**config.mk**
```make
export PLATFORM = asap7
export DESIGN_NAME = dvp_source_emu_flat
export DESIGN_NICKNAME = d
export VERILOG_FILES = /design/src/rtl/dvp_source_emu_pkg.sv /design/src/rtl/dvp_source_emu_if.sv /design/src/rtl/dvp_source_emu_pattern_gen.sv /design/src/rtl/dvp_source_emu.sv /design/src/flat_wrapper.sv
export SDC_FILE = /design/constraint.sdc
export NUM_CORES = 1
export LEC_CHECK = 0
export ABC_AREA = 1
export BUFFER_PORTS_ARGS = -buffer_cell BUFx2_ASAP7_75t_R
export CAP_MARGIN = 20
export CORE_ASPECT_RATIO = 0.9
export CORE_MARGIN = 1.5
export CORE_UTILIZATION = 60
export CORNER = BC
export CTS_BUF_LIST = BUFx8_ASAP7_75t_R
export CTS_CLUSTER_DIAMETER = 20
export DETAILED_ROUTE_END_ITERATION = 16
export PLACE_DENSITY_LB_ADDON = 0.15
export SYNTH_ARGS = -nofsm -noshare
export SYNTH_HDL_FRONTEND = slang
export SYNTH_HIERARCHICAL = 1
export SYNTH_MINIMUM_KEEP_SIZE = 0
export SYNTH_SLANG_ARGS = --single-unit
```
**constraint.sdc**
```tcl
# times in ps, capacitances in fF
create_clock -name I_clk -period 720 [get_ports I_clk]
set_input_delay 72 -clock I_clk [delete_from_list [all_inputs] [get_ports I_clk]]
set_output_delay 72 -clock I_clk [all_outputs]
set_load 0.5 [all_outputs]
```
**src/rtl/dvp_source_emu_pkg.sv**
```systemverilog
// Shared types for the DVP source emulator: FSM states and test-pattern selectors.
package dvp_emu_pkg;

  typedef enum logic [2:0] {
    IDLE,
    VSYNC,
    VBP,
    ACTIVE,
    VFP
  } state_t;

  localparam logic [1:0] MODE_HRAMP = 2'd0;
  localparam logic [1:0] MODE_VRAMP = 2'd1;
  localparam logic [1:0] MODE_CHECK = 2'd2;
  localparam logic [1:0] MODE_CONST = 2'd3;

endpackage

```
**src/rtl/dvp_source_emu_if.sv**
```systemverilog
// Camera-side DVP pin bundle; the emulator drives it, the capture path receives it.
interface dvp_source_emu_if;
  logic       O_pixclk;
  logic       O_vsync;
  logic       O_href;
  logic [9:0] O_pixdata;

  modport master (output O_pixclk, O_vsync, O_href, O_pixdata);
  modport slave  (input  O_pixclk, O_vsync, O_href, O_pixdata);
endinterface

```
**src/rtl/dvp_source_emu_pattern_gen.sv**
```systemverilog
// Combinational RAW10 test-pattern mapping from (mode, x, y, const) to one pixel.
module dvp_pattern_gen
  import dvp_emu_pkg::*;
(
  input  logic [1:0] mode_i,
  input  logic [9:0] x_i,
  input  logic [9:0] y_i,
  input  logic [9:0] const_i,
  output logic [9:0] pix_o
);

  always_comb begin
    pix_o = '0;
    case (mode_i)
      MODE_HRAMP: pix_o = x_i;
      MODE_VRAMP: pix_o = y_i;
      MODE_CHECK: pix_o = {10{x_i[3] ^ y_i[3]}};
      MODE_CONST: pix_o = const_i;
      default:    pix_o = '0;
    endcase
  end

endmodule

```
**src/rtl/dvp_source_emu.sv**
```systemverilog
// OV2640-style DVP transmitter: PIXCLK = I_clk/2, all video outputs change on the PIXCLK falling edge.
module dvp_source_emu
  import dvp_emu_pkg::*;
#(
  parameter int H_ACTIVE = 640,
  parameter int H_BLANK  = 144,
  parameter int V_ACTIVE = 480,
  parameter int VS_LINES = 3,
  parameter int V_BP     = 17,
  parameter int V_FP     = 10,
  parameter int CNT_W    = 12
) (
  input  logic              I_clk,
  input  logic              sys_resetn,
  input  logic              I_enable,
  input  logic [1:0]        I_mode,
  input  logic [9:0]        I_const,
  dvp_source_emu_if.master  dvp,
  output logic              O_frame_done,
  output logic [15:0]       O_frame_cnt
);

  localparam logic [CNT_W-1:0] H_LAST = CNT_W'(H_ACTIVE + H_BLANK - 1);
  localparam logic [CNT_W-1:0] H_ACT  = CNT_W'(H_ACTIVE);

  if ((H_ACTIVE + H_BLANK) > (1 << CNT_W)) begin : g_cnt_w_chk
    $error("dvp_source_emu: line length does not fit in CNT_W");
  end

  state_t           state_q, state_d;
  logic             phase_q;
  logic [CNT_W-1:0] hcnt_q, hcnt_d, vcnt_q, vcnt_d, vlast;
  logic [1:0]       mode_q, mode_d;
  logic [9:0]       const_q, const_d;
  logic             done_q, done_d;
  logic [15:0]      fcnt_q, fcnt_d;
  logic             vsync_q, href_q, href_d;
  logic [9:0]       pix_q, pix_d;
  logic             line_end;

  // Last line index of the current state; the vertical counter restarts per state.
  always_comb begin
    vlast = CNT_W'(V_FP - 1);
    case (state_q)
      VSYNC:   vlast = CNT_W'(VS_LINES - 1);
      VBP:     vlast = CNT_W'(V_BP - 1);
      ACTIVE:  vlast = CNT_W'(V_ACTIVE - 1);
      default: vlast = CNT_W'(V_FP - 1);
    endcase
  end

  assign line_end = (hcnt_q == H_LAST);

  always_comb begin
    state_d = state_q;
    hcnt_d  = hcnt_q;
    vcnt_d  = vcnt_q;
    mode_d  = mode_q;
    const_d = const_q;
    done_d  = 1'b0;
    fcnt_d  = fcnt_q;
    if (phase_q) begin
      if (state_q == IDLE) begin
        if (I_enable) begin
          state_d = VSYNC;
          hcnt_d  = '0;
          vcnt_d  = '0;
          mode_d  = I_mode;
          const_d = I_const;
        end
      end else begin
        hcnt_d = line_end ? '0 : hcnt_q + CNT_W'(1);
        if (line_end) vcnt_d = (vcnt_q == vlast) ? '0 : vcnt_q + CNT_W'(1);
        if (line_end && (vcnt_q == vlast)) begin
          case (state_q)
            VSYNC:  state_d = VBP;
            VBP:    state_d = ACTIVE;
            ACTIVE: state_d = VFP;
            VFP: begin
              done_d = 1'b1;
              fcnt_d = fcnt_q + 16'd1;
              if (I_enable) begin
                state_d = VSYNC;
                mode_d  = I_mode;
                const_d = I_const;
              end else begin
                state_d = IDLE;
              end
            end
            default: state_d = IDLE;
          endcase
        end
      end
    end
  end

  // Outputs are registered from next-state so they only move on the tick edge.
  assign href_d = (state_d == ACTIVE) && (hcnt_d < H_ACT);

  logic [9:0] pat;
  dvp_pattern_gen u_pat (
    .mode_i  (mode_d),
    .x_i     (10'(hcnt_d)),
    .y_i     (10'(vcnt_d)),
    .const_i (const_d),
    .pix_o   (pat)
  );

  assign pix_d = href_d ? pat : '0;

  always_ff @(posedge I_clk or negedge sys_resetn) begin
    if (!sys_resetn) begin
      phase_q <= 1'b0;
      state_q <= IDLE;
      hcnt_q  <= '0;
      vcnt_q  <= '0;
      mode_q  <= '0;
      const_q <= '0;
      done_q  <= 1'b0;
      fcnt_q  <= '0;
      vsync_q <= 1'b0;
      href_q  <= 1'b0;
      pix_q   <= '0;
    end else begin
      phase_q <= ~phase_q;
      state_q <= state_d;
      hcnt_q  <= hcnt_d;
      vcnt_q  <= vcnt_d;
      mode_q  <= mode_d;
      const_q <= const_d;
      done_q  <= done_d;
      fcnt_q  <= fcnt_d;
      vsync_q <= (state_d == VSYNC);
      href_q  <= href_d;
      pix_q   <= pix_d;
    end
  end

  assign dvp.O_pixclk  = phase_q;
  assign dvp.O_vsync   = vsync_q;
  assign dvp.O_href    = href_q;
  assign dvp.O_pixdata = pix_q;
  assign O_frame_done  = done_q;
  assign O_frame_cnt   = fcnt_q;

endmodule

```
**src/flat_wrapper.sv**
```systemverilog
// flat-port wrapper written by rule: the top's interface ports become plain ports
module dvp_source_emu_flat import dvp_emu_pkg::*;
#(
  parameter int H_ACTIVE = 640,
  parameter int H_BLANK  = 144,
  parameter int V_ACTIVE = 480,
  parameter int VS_LINES = 3,
  parameter int V_BP     = 17,
  parameter int V_FP     = 10,
  parameter int CNT_W    = 12
)
  (I_clk, sys_resetn, I_enable, I_mode, I_const, O_frame_done, O_frame_cnt, dvp_O_pixclk, dvp_O_vsync, dvp_O_href, dvp_O_pixdata);
  dvp_source_emu_if dvp_i ();
  input  logic I_clk;
  input  logic sys_resetn;
  input  logic I_enable;
  input  logic [1:0] I_mode;
  input  logic [9:0] I_const;
  output logic O_frame_done;
  output logic [15:0] O_frame_cnt;
  output wire logic [$bits(dvp_i.O_pixclk)-1:0] dvp_O_pixclk;
  output wire logic [$bits(dvp_i.O_vsync)-1:0] dvp_O_vsync;
  output wire logic [$bits(dvp_i.O_href)-1:0] dvp_O_href;
  output wire logic [$bits(dvp_i.O_pixdata)-1:0] dvp_O_pixdata;
  assign dvp_O_pixclk = dvp_i.O_pixclk;
  assign dvp_O_vsync = dvp_i.O_vsync;
  assign dvp_O_href = dvp_i.O_href;
  assign dvp_O_pixdata = dvp_i.O_pixdata;
  dvp_source_emu #(.H_ACTIVE(H_ACTIVE), .H_BLANK(H_BLANK), .V_ACTIVE(V_ACTIVE), .VS_LINES(VS_LINES), .V_BP(V_BP), .V_FP(V_FP), .CNT_W(CNT_W)) u_core (.I_clk(I_clk), .sys_resetn(sys_resetn), .I_enable(I_enable), .I_mode(I_mode), .I_const(I_const), .dvp(dvp_i), .O_frame_done(O_frame_done), .O_frame_cnt(O_frame_cnt));
endmodule
```
=== Yosys cells after proc, flatten, opt, wreduce, memory -nomap -nowiden ===
Cells that the tools add are included.

* Flip-flop bits (word level): 69
* Input bits: 15
* Output and inout port bits: 30
* Logic and storage cells: 70

* Add/sub/neg operators: 3
* Order comparisons: 1
* Eq/ne operators: 12
* Muxes and demuxes: 32
* Bitwise logic cells: 3
* Reduce and logical (&&, ||, !) cells: 7

{| class="wikitable"
|+ Operator list
! operator !! number
|-
| $mux 12 || 8
|-
| $mux 10 || 7
|-
| $pmux 10 s4 || 1
|-
| $pmux 9 s3 || 1
|-
| $add 12x1->12 const B || 2
|-
| $add 16x1->16 const B || 1
|-
| $eq 12x10->1 const B || 1
|-
| $eq 12x9->1 || 1
|-
| $lt 12x10->1 const B || 1
|-
| $mux 3 || 4
|-
| $pmux 3 s4 || 1
|-
| $mux 2 || 5
|-
| $eq 3x2->1 const B || 3
|-
| $eq 3x1->1 const B || 2
|-
| $mux 1 || 5
|-
| $eq 2x2->1 const B || 2
|-
| $reduce_and 4->1 || 1
|-
| $eq 3x3->1 const B || 1
|-
| $logic_not 3->1 || 1
|-
| $reduce_and 3->1 || 1
|-
| $eq 2x1->1 const B || 1
|-
| $logic_and 1x1->1 || 2
|-
| $logic_not 2->1 || 1
|-
| $ne 2x2->1 const B || 1
|-
| other kinds (3) || 4
|}

=== Depth between registers and ports, before layout ===
Gate-level depths: netlist (run 1).

* Depth in word-level cells: 10
* Mapped depth: 22
* Mapped depth without buffers: 19

=== Modules after synthesis ===
Netlist (run 1), hierarchy kept.

{| class="wikitable"
|+ Modules (own cells, without submodules)
! module !! instances !! cells an instance !! area each (sq um)
|-
| dvp_source_emu || 1 || 459 || 65.945
|-
| dvp_pattern_gen || 1 || 78 || 8.296
|}

=== Worst setup path after synthesis (run 1) ===
OpenSTA, ideal clock, no wires.

* Kind: register to register
* From: reg u_core.state_q[2]
* To: reg u_core.pix_q[0], in the netlist u_core/dvp.O_pixdata[0]
* Setup time: 15.1 ps
* Data arrival time: 330.6 ps
* Path slack: 374.3 ps
* Stages on the path, launching flop included: 21
* Buffers on the path: 3
* Period minus slack after synthesis: 345.7 ps
* Cells stage by stage: DFFASRHQNx1 > BUFx6f > NAND3x2 > NAND2x2 > NAND2x2 > INVx2 > NAND2x2 > NOR3x2 > NOR2x1 > INVx1 > AND2x4 > BUFx3 > AO21x2 > BUFx6f > INVx3 > NAND2x2 > AOI21x1 > NOR2x1 > NAND2x1 > INVx1 > NOR3x2

* Longest elaborated chain between the ends: 10
* Elaborated cells between the ends (all ways): 37
* Classes of those cells: order compare (1); eq/ne (9); mux (22); bitwise (1); reduce/logical (4)

{| class="wikitable"
|+ RTL lines
! element !! RTL line !! source
|-
| from (decl) || dvp_source_emu.sv:30 || <nowiki>state_t state_q, state_d;</nowiki>
|-
| from (signal assigned) || dvp_source_emu.sv:126 || <nowiki>state_q <= state_d;</nowiki>
|-
| $eq 3x2->1 / $eq 3x1->1 (equally long branches) || dvp_source_emu.sv:44 || <nowiki>case (state_q)</nowiki>
|-
| $pmux 9 s3 || dvp_source_emu.sv:44 ||
|-
| $eq 12x9->1 || dvp_source_emu.sv:74 || <nowiki>if (line_end && (vcnt_q == vlast)) begin</nowiki>
|-
| $logic_and 1x1->1 || dvp_source_emu.sv:74 ||
|-
| $mux 2 || dvp_source_emu.sv:74 ||
|-
| $mux 2 (*) || dvp_source_emu.sv:63 || <nowiki>if (state_q == IDLE) begin</nowiki>
|-
| $mux 2 (*) || dvp_source_emu.sv:62 || <nowiki>if (phase_q) begin</nowiki>
|-
| net u_core.mode_d[0] || dvp_source_emu.sv:33 || <nowiki>logic [1:0] mode_q, mode_d;</nowiki>
|-
| $eq 2x2->1 (tied with other cells) || dvp_source_emu_pattern_gen.sv:14 || <nowiki>case (mode_i)</nowiki>
|-
| $pmux 10 s4 (*) || dvp_source_emu_pattern_gen.sv:14 ||
|-
| net u_core.pat[0] || dvp_source_emu.sv:100 || <nowiki>logic [9:0] pat;</nowiki>
|-
| $mux 10 (*) || dvp_source_emu.sv:109 || <nowiki>assign pix_d = href_d ? pat : '0;</nowiki>
|-
| net u_core.pix_d[0] || dvp_source_emu.sv:38 || <nowiki>logic [9:0] pix_q, pix_d;</nowiki>
|-
| to (signal assigned) || dvp_source_emu.sv:135 || <nowiki>pix_q <= pix_d;</nowiki>
|-
| to (decl) || dvp_source_emu.sv:38 ||
|}

The timed path passes the listed nets; every way through them passes the cells marked *. The select of a mux whose other input is x is not followed.
A chain may end at the register's enable or synchronous reset.

=== Worst setup path in the final report (run 1) ===
* From: reg u_core.state_q[2]
* To: reg u_core.pix_q[6], in the netlist u_core/dvp.O_pixdata[6]

Same word-level chain as after synthesis.

==> results.toml, run 1 <==
[status]
status = "completed"

[floorplan]
io_pins = 45
fp.dieW_um = 14.73
dieArea_sq_um = 199.6
core.rowCount = 38
fp.dieH_um = 13.55
fp.coreArea_sq_um = 119.7
start_util_pct = 62.04

[min_path]
hp-class = "flop to flop"
hold_depth = 1
whs_endpoint = "u_core/vcnt_q[11]"
holdCritStartpoint = "u_core/vcnt_q[11]"

[place]
io_buffers = 44
dp_slack_ps = 255.7
place.gp.congestion = 0.5474
hpwl_mm = 1.011
post_dp_cell_area_sq_um = 80.32

[worst_setup_path]
path_cells = "INVx2, NOR3x1, OAI21x1, NOR2x1, NAND2x2, NOR3x2, NOR2x1, INVx1, AND2x4, NOR2x1, AO21x1, INVx2, NAND3x1, NAND2x1, NOR2x1, NAND2x1, INVx1, NOR3x2"
cp_data_required_time_ps = 751
path_common_cell = "NOR2x1"
critPathLaunchType = "flop"
rr_endpoint = "u_core/dvp.O_pixdata[6]"
end_kind = "flop"
rr_worst_depth = 18
cp.arrival_ps = 506
cp_max_fo = 24
cpMaxStageDelayCell = "DFFASRHQNx1"
regToRegStartpoint = "u_core/state_q[2]"
crit_type = "flop to flop"
rrSetupSlack_ps = 245
max_stage_delay_ps = 84

[sta]
holdWs_ps = 42.76
period_needed_ps = 474.7
max_freq_ghz = 2.107
grt_setup_unrepaired = "no"
worst_slack_ps = 245.3
skew_ps = 2.183
final_max_slew_viol_count = 0
setup_viol = 0
slew_headroom_pct = 26.55
hold_viol_final = 0
period_share_pct = 65.93
worstMarginPinSlew_ps = 235.0
fin_tns_setup_ps = 0

[global_routing]
busiest_layer = "M2"
grt_pass1_vias = 4326
grt_max_degree = 70
use_m3_pct = 15.85
overflow = 0
gr-usage-m4_pct = 2.535
grt_usage_pct = 8.258
m2_usage_pct = 20.31
grt_pass1_wl_mm = 2.119

[final_layout]
drive_above_1_share_pct = 23.53
finish.instance_area_sq_um = 82.57
areaGrowthSynthToFinish_pct = 11.21
diodes = 0
fin_nets = 656

[logic_synthesis]
synth.most_common_cell = "INVx1"
synthTopCellsByArea = "DFFASRHQNx1 (35%), NAND2x1 (7.8%), NOR2x1 (7.0%)"
avgSynthCellArea_sq_um = 0.1383
synth_cell_type_count = 42
ys.flop_type = "DFFASRHQNx1"
synth_seq_area_share_pct = 35.23
netlist.area_leader.share_pct = 35.23
synth_commonest_cells = "INVx1 (87), DFFASRHQNx1 (69), NAND2x1 (66)"
syn_area_sq_um = 74.24
synthArstFlopShare_pct = 100.0
yosys_warnings = 34
synth_area_leader_cell = "DFFASRHQNx1"
ys_ff_latch = 69
syn_inst = 537

[routing]
routedWlPerCell_um = 1.780
postRouteAntennaNets = 0
drt_iter0_markers = 123
route.detailed.drc = 0
routed_wl_mm = 1.285
via_per_inst = 6.547
drt_pre_antenna_iters = 4
via_count = 4727

[clocking]
cts_resized = 0
clk_latency_ps = 41
htreeDepth = 3
cts_setup_buffers = 0
cts_sinks = 69
clk_pin_slew_ps = 12
cts_tree = "built"
cts_buffers = 9
clock_path_buffers = 2
cts_hold_buf = 0
cts_root_buffer = "BUFx8"

[run]
max-cap-violations = 0

[pwr]
power_density_nw_per_um2 = 5140
peakVddDrop_v = 0.002063
leakage_uw = 0.04258
critical path: cells and delay by family (launching register included):
family | cells | cell delay (ps)
AOI/OAI and AO/OA | 2 | 91
buffers and inverters | 4 | 98
DFF | 1 | 84
and+or+nand+nor | 12 | 173
cell families (layout without fill, tap and decap cells):
family                 after synthesis  in the layout  share of synthesized area, %
flip-flops                          69             69                         35.23
AO/OA/AOI/OAI                       88             88                         13.06
other                                1             69                       0.05892
buffers and inverters              119            160                         9.407
AND/OR/NAND/NOR                    242            242                         38.33
XOR/XNOR                            18             18                         3.908
metrics by stage:
stage | power, uW | std cells | util, %
after floorplan | 291.6 | 605 | -
after global placement | 298.3 | 706 | 67.12
after detailed placement | 300.7 | 706 | 67.12
after CTS | 426.5 | 722 | 68.99
after global routing | 439.8 | 722 | 68.99
final | 424.4 | 722 | 68.99
power breakdown:
group	internal [uW]	switching (uW)	leakage, uW
clock network	71.4	54.6	0.00187
registers	120	15.7	0.00723
logic	54.4	109	0.0335
total	245	179	0.0426
layout by cell type, fill, tap and decap left out, types with 6 or more instances in the layout:
master and n:
INVx2 10, BUFx8 11, NAND3x1 29, NAND2x2 10, NAND2x1 66, OAI21x1 26, BUFx2 44, INVx1 89
AO21x1 19, AO21x2 8, NOR3x1 9, AOI21x1 18, NOR2x1 59, TIEHIx1 69, XOR2x2 17, NOR3x2 11
AND3x1 18, NOR2x2 6, OA21x2 7, DFFASRHQNx1 69, AND2x2 12
state kept, by name, summed over array words and instances (netlist names):
name	count
u_core/dvp.O_pixclk	1
u_core/dvp.O_href	1
u_core/dvp.O_vsync	1
u_core/mode_q	2
u_core/state_q	3
u_core/vcnt_q	12
u_core/dvp.O_pixdata	10
u_core/hcnt_q	12
u_core/O_frame_cnt	16
u_core/O_frame_done	1
u_core/const_q	10
routing by layer:
layer	up-vias	wire length, um
M5	0	32
M3	258	624
M4	36	122
M7	-	0
M1	1823	-
M2	2610	505
M6	0	0
worst max-delay path by stage:
stage	start	end	slack, ps	depth (start not counted)
after global placement	u_core/state_q[2]	u_core/dvp.O_pixdata[7]	263	17
after global routing	u_core/state_q[2]	u_core/dvp.O_pixdata[6]	228	18
after CTS	u_core/state_q[2]	u_core/dvp.O_pixdata[6]	251	18
after floorplan	u_core/state_q[2]	u_core/dvp.O_pixdata[0]	374	20
final	u_core/state_q[2]	u_core/dvp.O_pixdata[6]	245	18
after detailed placement	u_core/state_q[2]	u_core/dvp.O_pixdata[6]	256	17
final cells by class:
| cell class | instances | area (sq um) |
|---|---|---|
| tie | 69 | 3.018 |
| multi-input combinational | 348 | 41.06 |
| clock inverter | 5 | 0.3208 |
| fill | 619 | 37.11 |
| timing repair buffer | 44 | 3.208 |
| tap | 76 | 2.216 |
| clock buffer | 11 | 1.925 |
| inverter | 100 | 4.666 |
| sequential | 69 | 26.16 |
No activity file was read; power rests on OpenSTA's default activity.
==> inputs of run 2 (changes only) <==
Settings changed: ABC_AREA 1 to 0, CORE_UTILIZATION 60 to 55.
Clock period 720 ps to 430 ps, I/O delays scaled along.
==> run 2 against run 1 <==
Register-to-register slack got worse by 190 ps. Via count is 6.1% lower. Final area shrank 16%. Utilization shrank 4.5 points. Sequential cell count stayed put. Setup slack got worse by 190 ps. Routed wire length decreased by 5.5%. Sequential power rose by 68%.
==> results.toml, run 2 <==
[status]
status = "completed"

[floorplan]
io_pins = 45
fp.coreArea_sq_um = 107.1
start_util_pct = 56.26
dieArea_sq_um = 181.4
fp.dieW_um = 14.03
fp.dieH_um = 12.93
core.rowCount = 36

[pwr]
totalPowerFinal_uw = 633.4
power_density_nw_per_um2 = 9166
peakVddDrop_v = 0.004268
leakage_uw = 0.03497

[final_layout]
diodes = 0
post-route-util_pct = 64.54
largest_reg_flops = 16
multi_input_area_sq_um = 28.91
mostFrequentLayoutCell = "INVx1"
fin_nets = 561
fin_cells = 623
areaGrowthSynthToFinish_pct = 14.71
fill_cells = 608
final_cell_mix = "INVx1 (71), DFFASRHQNx1 (69), TIEHIx1 (69)"
seqCellArea_sq_um = 26.16
drive_above_1_share_pct = 24.50

[routing]
via_count = 4438
postRouteAntennaNets = 0
routed_wl_mm = 1.214
via_per_inst = 7.124
drt_pre_antenna_iters = 3
routedWlPerCell_um = 1.949
route.detailed.drc = 0
drt_iter0_markers = 74

[sta]
worst_slack_ps = 51.28
max_freq_ghz = 2.640
period_share_pct = 88.08
fin_tns_setup_ps = 0
hold_viol_final = 0
period_needed_ps = 378.7
worstMarginPinSlew_ps = 257.4
grt_setup_unrepaired = "no"
final_max_slew_viol_count = 0
skew_ps = 2.840
slew_headroom_pct = 19.57
setup_viol = 0

[min_path]
holdCritStartpoint = "I_const[0]"
hp-class = "primary input to flop"

[worst_setup_path]
cp_max_fo = 14
critPathLaunchType = "flop"
rrSetupSlack_ps = 51
rr_worst_depth = 11
cp.arrival_ps = 405
cp-startpoint = "u_core/state_q[0]"
rr_endpoint = "u_core/dvp.O_pixdata[5]"
end_kind = "flop"
cp_data_required_time_ps = 456
regToRegStartpoint = "u_core/state_q[0]"
crit_end = "u_core/dvp.O_pixdata[5]"
crit_type = "flop to flop"

[clocking]
cts_setup_buffers = 0
cts_buffers = 9
cts_sinks = 69
cts_root_buffer = "BUFx8"
clock_path_buffers = 2
htreeDepth = 3
cts_tree = "built"
cts_resized = 0
clk_latency_ps = 41
clk_pin_slew_ps = 14
cts_hold_buf = 0

[logic_synthesis]
avgSynthCellArea_sq_um = 0.1363
synthTopCellsByArea = "DFFASRHQNx1 (43%), AO21x1 (8.6%), INVx1 (5.2%)"
synth_commonest_cells = "INVx1 (71), DFFASRHQNx1 (69), AO21x1 (59)"
synth_area_leader_cell = "DFFASRHQNx1"
synthArstFlopShare_pct = 100.0
synth_seq_area_share_pct = 43.42
netlist.area_leader.share_pct = 43.42
synth.most_common_cell = "INVx1"
yosys_warnings = 34
ys.flop_type = "DFFASRHQNx1"
synth_cell_type_count = 41
syn_inst = 442
syn_area_sq_um = 60.25
ys_ff_latch = 69

[global_routing]
grt_max_degree = 70
grt_usage_pct = 8.233
overflow = 0
grt_pass1_vias = 3919
grt_pass1_wl_mm = 1.948

[place]
hpwl_um = 925.3
io_buffers = 44
place.gp.congestion = 0.5740
place_inst = 607
dp_slack_ps = 59.08

[run]
max-cap-violations = 0
-- run 2: how the worst min path moves through the flow --
stage | to | slack (ps) | cells past startpoint
after floorplan | u_core/O_frame_cnt[0] | 26 | 0
final | u_core/const_q[0] | 17 | 2
after CTS | u_core/const_q[0] | 17 | 2
after global routing | u_core/const_q[0] | 15 | 2
after global placement | u_core/vcnt_q[11] | 43 | 1
after detailed placement | u_core/vcnt_q[11] | 45 | 1
-- run 2: stage by stage --
stage	instance area [sq um]	hold WS [ps]
after floorplan	63.22	26.10
after global placement	66.82	43.17
after detailed placement	66.82	44.73
after CTS	69.11	17.16
after global routing	69.11	15.24
final	69.11	16.52
-- run 2: area by class of cell --
class	count	area share [%]
well taps	72	3.038
inverters	72	4.578
clock inverters	6	0.7806
clock buffers	10	2.532
flip-flops and latches	69	37.85
tie cells	69	4.367
multi-input cells	278	41.84
repair buffers	47	5.021
-- run 2: where the power goes --
group	internal, uW	leakage [uW]	switching, uW
combinational	89.4	0.0256	100
sequential	204	0.00742	22.4
clock	114	0.00193	103
-- run 2: logic make-up (layout without fill, tap and decap cells) --
logic type                after synthesis  in the layout  synth area share, %
DFF                                    69             69                43.42
AOI/OAI and AO/OA                     116            116                20.52
xor gates and xnor gates               16             16                4.405
and+or+nand+nor                       146            146                23.06
buffers and inverters                  94            135                8.519
other                                   1             69              0.07260
-- run 2: routing by layer --
layer  vias up  routed length (um)  global-route usage (%)
M1        1658                   -                       -
M2        2467                 459                   20.41
M3         273                 603                   16.03
M4          40                 119                   1.987
M5           0                  32                   1.833
M6           0                   0                       0
M7           -                   0                       0
-- run 2: worst max-delay path: stages (launching register included) --
cell and delay (ps):
DFFASRHQNx1 72, XOR2x1 26, AND4x1 29, AO21x1 14
AND4x1 40, AO21x1 24, NAND2x1 25, OA21x2 40
INVx2 26, AND3x4 29, AO221x1 18, AND3x1 18
